### src/rtl/sm4_ck_gen_if.sv
// Handshake bundle between the SM4 CK generator and its consumer.
interface sm4_ck_gen_if #(
    parameter int unsigned LANES = 1,
    parameter int unsigned RW    = 5
);
    logic                  start;
    logic                  dir;
    logic                  abort;
    logic                  ck_ready;
    logic                  ck_valid;
    logic [32*LANES-1:0]   ck_data;
    logic [RW-1:0]         round_idx;
    logic                  ck_last;
    logic                  busy;
    logic                  done;

    modport master (
        output start, dir, abort, ck_ready,
        input  ck_valid, ck_data, round_idx, ck_last, busy, done
    );

    modport slave (
        input  start, dir, abort, ck_ready,
        output ck_valid, ck_data, round_idx, ck_last, busy, done
    );
endinterface

### src/rtl/sm4_ck_gen.sv
// SM4 key-schedule constant (CK) generator: streams CK words in forward or
// reverse round order, LANES words per beat, computed from a running base byte.
module sm4_ck_gen #(
    parameter int unsigned LANES      = 1,
    parameter int unsigned NUM_ROUNDS = 32,
    parameter int unsigned RW         = 5
) (
    input  logic          clk_sys,
    input  logic          rst_sys,
    sm4_ck_gen_if.slave   ck_if
);
    localparam int unsigned    DW        = 32 * LANES;
    localparam logic [7:0]     STEP      = 8'((28 * LANES) % 256);
    localparam logic [7:0]     BASE_TOP  = 8'((28 * (NUM_ROUNDS - 1)) % 256);
    localparam logic [RW-1:0]  IDX_TOP   = RW'(NUM_ROUNDS - 1);
    localparam logic [RW-1:0]  IDX_STEP  = RW'(LANES);
    localparam logic [RW-1:0]  LAST_FWD  = RW'(NUM_ROUNDS - LANES);
    localparam logic [RW-1:0]  LAST_REV  = RW'(LANES - 1);

    typedef enum logic {S_IDLE, S_RUN} state_e;

    state_e          state_q;
    logic            dir_q, dir_d;
    logic [RW-1:0]   idx_q, idx_d;
    logic [7:0]      base_q, base_d;
    logic [DW-1:0]   data_q;
    logic            last_q;
    logic            done_q;
    logic            launch_c, accept_c, abort_c, finish_c, advance_c;

    // Byte j of a round is base + 7j, since (4i+j)*7 = 28i + 7j.
    function automatic logic [31:0] ck_word(input logic [7:0] b);
        return {b, 8'(b + 8'd7), 8'(b + 8'd14), 8'(b + 8'd21)};
    endfunction

    function automatic logic [DW-1:0] beat_word(input logic [7:0] b, input logic d);
        logic [DW-1:0] w;
        logic [7:0]    lb;
        w = '0;
        for (int k = 0; k < LANES; k++) begin
            lb = d ? 8'(b - 8'(28 * k)) : 8'(b + 8'(28 * k));
            w[32*k +: 32] = ck_word(lb);
        end
        return w;
    endfunction

    always_comb begin
        launch_c  = (state_q == S_IDLE) && ck_if.start && !ck_if.abort;
        abort_c   = (state_q == S_RUN) && ck_if.abort;
        accept_c  = (state_q == S_RUN) && ck_if.ck_ready && !ck_if.abort;
        finish_c  = accept_c && last_q;
        advance_c = accept_c && !last_q;
        dir_d     = launch_c ? ck_if.dir : dir_q;
        idx_d     = idx_q;
        base_d    = base_q;
        if (launch_c) begin
            idx_d  = ck_if.dir ? IDX_TOP  : '0;
            base_d = ck_if.dir ? BASE_TOP : 8'd0;
        end else if (abort_c || finish_c) begin
            // Clearing here keeps the index from stepping past the last round.
            idx_d  = '0;
            base_d = 8'd0;
        end else if (advance_c) begin
            idx_d  = dir_q ? RW'(idx_q - IDX_STEP) : RW'(idx_q + IDX_STEP);
            base_d = dir_q ? 8'(base_q - STEP) : 8'(base_q + STEP);
        end
    end

    always_ff @(posedge clk_sys or posedge rst_sys) begin
        if (rst_sys) begin
            state_q <= S_IDLE;
            dir_q   <= 1'b0;
            idx_q   <= '0;
            base_q  <= 8'd0;
            data_q  <= '0;
            last_q  <= 1'b0;
            done_q  <= 1'b0;
        end else begin
            dir_q  <= dir_d;
            idx_q  <= idx_d;
            base_q <= base_d;
            done_q <= finish_c;
            if (launch_c || advance_c) begin
                state_q <= S_RUN;
                data_q  <= beat_word(base_d, dir_d);
                last_q  <= dir_d ? (idx_d == LAST_REV) : (idx_d == LAST_FWD);
            end else if (abort_c || finish_c) begin
                state_q <= S_IDLE;
                data_q  <= '0;
                last_q  <= 1'b0;
            end
        end
    end

    assign ck_if.ck_valid  = (state_q == S_RUN);
    assign ck_if.busy      = (state_q == S_RUN);
    assign ck_if.ck_data   = data_q;
    assign ck_if.round_idx = idx_q;
    assign ck_if.ck_last   = last_q;
    assign ck_if.done      = done_q;
endmodule

### src/flat_wrapper.sv
// flat-port wrapper written by rule: the top's interface ports become plain ports
module sm4_ck_gen_flat 
#(
    parameter int unsigned LANES      = 1,
    parameter int unsigned NUM_ROUNDS = 32,
    parameter int unsigned RW         = 5
)
  (clk_sys, rst_sys, ck_if_start, ck_if_dir, ck_if_abort, ck_if_ck_ready, ck_if_ck_valid, ck_if_ck_data, ck_if_round_idx, ck_if_ck_last, ck_if_busy, ck_if_done);
  sm4_ck_gen_if #(.LANES(LANES), .RW(RW)) ck_if_i ();
  input  logic clk_sys;
  input  logic rst_sys;
  input wire logic [$bits(ck_if_i.start)-1:0] ck_if_start;
  input wire logic [$bits(ck_if_i.dir)-1:0] ck_if_dir;
  input wire logic [$bits(ck_if_i.abort)-1:0] ck_if_abort;
  input wire logic [$bits(ck_if_i.ck_ready)-1:0] ck_if_ck_ready;
  output wire logic [$bits(ck_if_i.ck_valid)-1:0] ck_if_ck_valid;
  output wire logic [$bits(ck_if_i.ck_data)-1:0] ck_if_ck_data;
  output wire logic [$bits(ck_if_i.round_idx)-1:0] ck_if_round_idx;
  output wire logic [$bits(ck_if_i.ck_last)-1:0] ck_if_ck_last;
  output wire logic [$bits(ck_if_i.busy)-1:0] ck_if_busy;
  output wire logic [$bits(ck_if_i.done)-1:0] ck_if_done;
  assign ck_if_i.start = ck_if_start;
  assign ck_if_i.dir = ck_if_dir;
  assign ck_if_i.abort = ck_if_abort;
  assign ck_if_i.ck_ready = ck_if_ck_ready;
  assign ck_if_ck_valid = ck_if_i.ck_valid;
  assign ck_if_ck_data = ck_if_i.ck_data;
  assign ck_if_round_idx = ck_if_i.round_idx;
  assign ck_if_ck_last = ck_if_i.ck_last;
  assign ck_if_busy = ck_if_i.busy;
  assign ck_if_done = ck_if_i.done;
  sm4_ck_gen #(.LANES(LANES), .NUM_ROUNDS(NUM_ROUNDS), .RW(RW)) u_core (.clk_sys(clk_sys), .rst_sys(rst_sys), .ck_if(ck_if_i));
endmodule
### config.mk
export PLATFORM = asap7
export DESIGN_NAME = sm4_ck_gen_flat
export DESIGN_NICKNAME = d
export VERILOG_FILES = /design/src/rtl/sm4_ck_gen_if.sv /design/src/rtl/sm4_ck_gen.sv /design/src/flat_wrapper.sv
export SDC_FILE = /design/constraint.sdc
export NUM_CORES = 1
export LEC_CHECK = 0
export BUFFER_PORTS_ARGS = -buffer_cell BUFx2_ASAP7_75t_R
export CORE_MARGIN = 1.5
export CORE_UTILIZATION = 59
export CORNER = TC
export CTS_BUF_LIST = BUFx8_ASAP7_75t_R
export CTS_CLUSTER_SIZE = 40
export DETAILED_ROUTE_END_ITERATION = 6
export GPL_TIMING_DRIVEN = 0
export HOLD_SLACK_MARGIN = 10.0
export PLACE_DENSITY = 0.87
export SETUP_SLACK_MARGIN = 5.0
export SYNTH_ARGS = -nofsm -noshare
export SYNTH_HDL_FRONTEND = slang
export SYNTH_SLANG_ARGS = --single-unit
### constraint.sdc
# times in ps, capacitances in fF
create_clock -name clk_sys -period 497 [get_ports clk_sys]
set_input_delay 24.85 -clock clk_sys [delete_from_list [all_inputs] [get_ports clk_sys]]
set_output_delay 24.85 -clock clk_sys [all_outputs]
set_load 10 [all_outputs]
==> results.py <==
metrics = {
    "worst_setup_path": {
        "end_kind": "register",
        "cp_num_buf_inv": 1,
        "required_ps": 540,
        "slowest_delay_ps": 80,
        "path_class": "register to register",
        "critPathSlowestCell": "DFFASRHQNx1",
        "cp_top_family": "compound AO/OA/AOI/OAI gates",
        "cp-start-kind": "register",
        "crit_path_cell_trace": "INVx1 -> FAx1 -> AND3x1 -> AO221x2 -> AO21x1 -> OR4x1 -> OA211x2 -> AO221x1",
        "cp_max_fo": 5,
        "arrival_ps": 465,
    },
    "clock_network": {
        "clk_latency_ps": 49,
        "cts_max_path_buffers": 2,
        "cts.sinks": 47,
        "cts_inserted_buffers": 5,
        "cts_tree": "done",
        "clk_pin_slew_ps": 19,
        "root_buffer": "BUFx8",
        "htree_num_levels": 2,
        "ctsResizeCount": 0,
    },
    "synthesis": {
        "syn-cell-area_um2": 40.2,
        "ys_seq_elements": 47,
        "netlist_instances": 279,
        "postSynthAreaPerCell_um2": 0.144,
        "netlist-cell-type-count": 39,
        "ys_seq_area_share_pct": 44.4,
        "yosysWarningCount": 1,
    },
    "timing": {
        "skew_ps": 2.82,
        "setup_ws_ps": 74.6,
        "slew_headroom_pct": 63.9,
        "fin_crit_ps": 422,
        "timing.fmax_ghz": 2.37,
        "finalHoldViolations": 0,
        "whs_ps": 13.3,
        "worst_pin_slew_ps": 116,
        "finalCritPeriodShare_pct": 85.0,
        "tns_ps": 0,
        "slew_violations": 0,
        "grt_setup_unrepaired": "no",
        "setup_viol": 0,
    },
    "pwr": {
        "swShare_pct": 46.5,
        "power_frac_comb_pct": 52.9,
        "ir_drop_mv": 2.19,
        "seqPwrFrac_pct": 28.7,
        "p_total_mw": 0.437,
        "power_density_nw_per_um2": 8920,
        "p_int_mw": 0.234,
        "p_switching_mw": 0.203,
        "power.share.clock_pct": 18.4,
        "leakagePower_nw": 33.6,
    },
    "global_routing": {
        "grt_start_max_net_pins": 25,
        "grt_pass1_vias": 2732,
        "grt_pass1_wl_um": 1320,
        "track_usage_pct": 8.15,
        "grt.overflow.total": 0,
    },
    "floorplanning": {
        "dieWidth_um": 11.3,
        "io_pins": 47,
        "rows": 30,
        "die_area_um2": 127,
        "core_area_um2": 66.5,
        "dieHeight_um": 11.3,
        "initial_utilization_pct": 60.4,
    },
    "route": {
        "drt-initial-drc-count": 94,
        "ant_nets": 0,
        "wl_m4_um": 99,
        "wl_m3_um": 418,
        "drcViolationCount": 0,
        "routed_via_density": 6.64,
        "wirelength_um": 816,
        "wl_per_cell_um": 1.85,
        "dr_total_vias": 2934,
        "first_pass_iters": 4,
        "wl_m2_um": 283,
    },
    "placed_design": {
        "dp_hpwl_um": 640,
        "port_buffers": 46,
        "postPlaceCellArea_um2": 47.6,
        "place_ws_ps": 84.0,
        "gp_congestion": 0.521,
    },
    "cells_and_area": {
        "nets": 389,
        "drive_above_1_share_pct": 34.6,
        "syn_to_final_growth_pct": 21.9,
        "diodes": 0,
        "fin_area_um2": 49.0,
    },
    "job": {
        "maxCapViolCount": 0,
    },
    "run_status": {
        "status": "complete, no violations",
    },
    "min_path": {
        "hold_path_class": "primary input to async pin",
    },
}
==> worst min-delay path: stages <==
cell and delay (ps):
BUFx2 15, BUFx2 18, INVx2 41
==> what timing repair did <==
action,4_1_cts,5_1_grt
hold buffers,2,0
setup buffers,0,0
endpoints found under the hold margin,24,0
==> registers in the layout, summed over array words and instances, names as in the netlist <==
| name | cells |
|---|---|
| u_core.ck_if.ck_data | 30 |
| u_core.base_q | 8 |
| u_core.ck_if.round_idx | 5 |
| u_core.ck_if.busy | 1 |
| u_core.ck_if.ck_last | 1 |
| u_core.ck_if.done | 1 |
| u_core.dir_q | 1 |
==> cells by family after synthesis <==
kind of cell	count (synthesis)	share of synthesized area [%]
AOI/OAI and AO/OA	71	21.3
buffers and inverters	71	9.62
and+or+nand+nor	67	15.6
DFF	47	44.4
xor gates and xnor gates	20	7.99
adders and majority gates	2	1.02
other	1	0.109
==> per-stage QoR <==
stage,utilization [%],instances
after floorplan,-,325
after global placement,71.1,431
after detailed placement,71.6,432
after CTS,73.6,442
after global routing,73.6,442
final,73.6,442
==> cells in the final DEF (no fill, tap or decap), types with 2 or more instances in the layout <==
cell type    synthesis  routed
AND4x1               8       8
INVx1               50      50
NOR2x1              11      11
AOI21x1              5       5
BUFx8                0       6
AO22x1              12      12
TIEHIx1              1      47
BUFx6f               2       2
OAI22x1              6       6
OR3x1                9       9
FAx1                 2       2
OAI21x1              6       6
XNOR2x2             18      18
OR4x1                5       5
OA211x2              7       7
AO221x2              2       2
XOR2x2               2       2
BUFx3                2       2
INVx5                1       2
INVx2                4       5
AND3x1               6       6
BUFx2               11      59
AO21x1              11      11
OA21x2               7       7
AND2x2               9       9
AO221x1              2       2
OR2x2                5       5
NAND2x1             10      10
DFFASRHQNx1         47      47
AO32x1               8       8
==> power groups by stage <==
stage | combinational, mW | sequential (mW) | clock [mW]
final | 0.231 | 0.126 | 0.0802
after global placement | 0.227 | 0.127 | 0
after detailed placement | 0.230 | 0.128 | 0
after floorplan | 0.193 | 0.125 | 0
after global routing | 0.239 | 0.127 | 0.0838
after CTS | 0.231 | 0.126 | 0.0809
==> cell usage after synthesis, drive strengths merged <==
library cell	instances	area share [%]
NOR2	12	2.8
TIEHI	1	0.11
OR3	9	2.0
AO21	12	2.6
OAI22	6	2.2
AOI211	1	0.44
AND2	9	2.0
INV	56	6.5
FA	2	1.0
OR4	5	1.3
DFFASRHQN	47	44
OA21	7	1.8
OR2	5	1.1
AND3	6	1.3
OA211	7	2.0
AO221	4	1.5
OAI21	6	1.7
AO22	13	4.3
AND4	8	2.0
AO32	8	2.3
NOR3	1	0.40
NAND3	1	0.40
OA22	1	0.36
AOI21	5	1.5
AND5	1	0.29
NAND2	10	2.2
AOI221	1	0.51
BUF	15	3.2
XNOR2	18	7.2
XOR2	2	0.80
==> layout make-up <==
type / instances / area (um2)
Tie cell: 47 / 2.06
Timing Repair Buffer: 49 / 3.82
Buffer: 15 / 1.27
Inverter: 56 / 2.61
Sequential cell: 47 / 17.8
Clock buffer: 6 / 1.05
Fill cell: 328 / 17.5
Clock inverter: 2 / 0.146
Multi-Input combinational cell: 160 / 18.4
Tap cell: 60 / 1.75
==> metal layers <==
| layer | global-route usage [%] | vias to the layer above |
|---|---|---|
| M7 | 0 | - |
| M4 | 2.47 | 23 |
| M5 | 1.56 | 2 |
| M6 | 0 | 0 |
| M1 | - | 1088 |
| M2 | 18.3 | 1619 |
| M3 | 17.2 | 202 |
==> path summary, 6_finish.rpt <==
check | startpoint | endpoint | slack [ps] | cells past startpoint
hold reg to reg | u_core.ck_if.ck_data[3] | u_core.ck_if.ck_data[3] | 56 | 1
hold / removal | rst_sys | u_core.ck_if.ck_data[5] | 13 | 3
setup / recovery | u_core.base_q[3] | u_core.ck_if.ck_data[23] | 75 | 8
max in group asynchronous | rst_sys | u_core.ck_if.busy | 407 | 4
min in group clk_sys | ck_if_dir | u_core.ck_if.round_idx[1] | 17 | 3
setup reg to reg | u_core.base_q[3] | u_core.ck_if.ck_data[23] | 75 | 8
No activity file was read; power rests on OpenSTA's default activity.
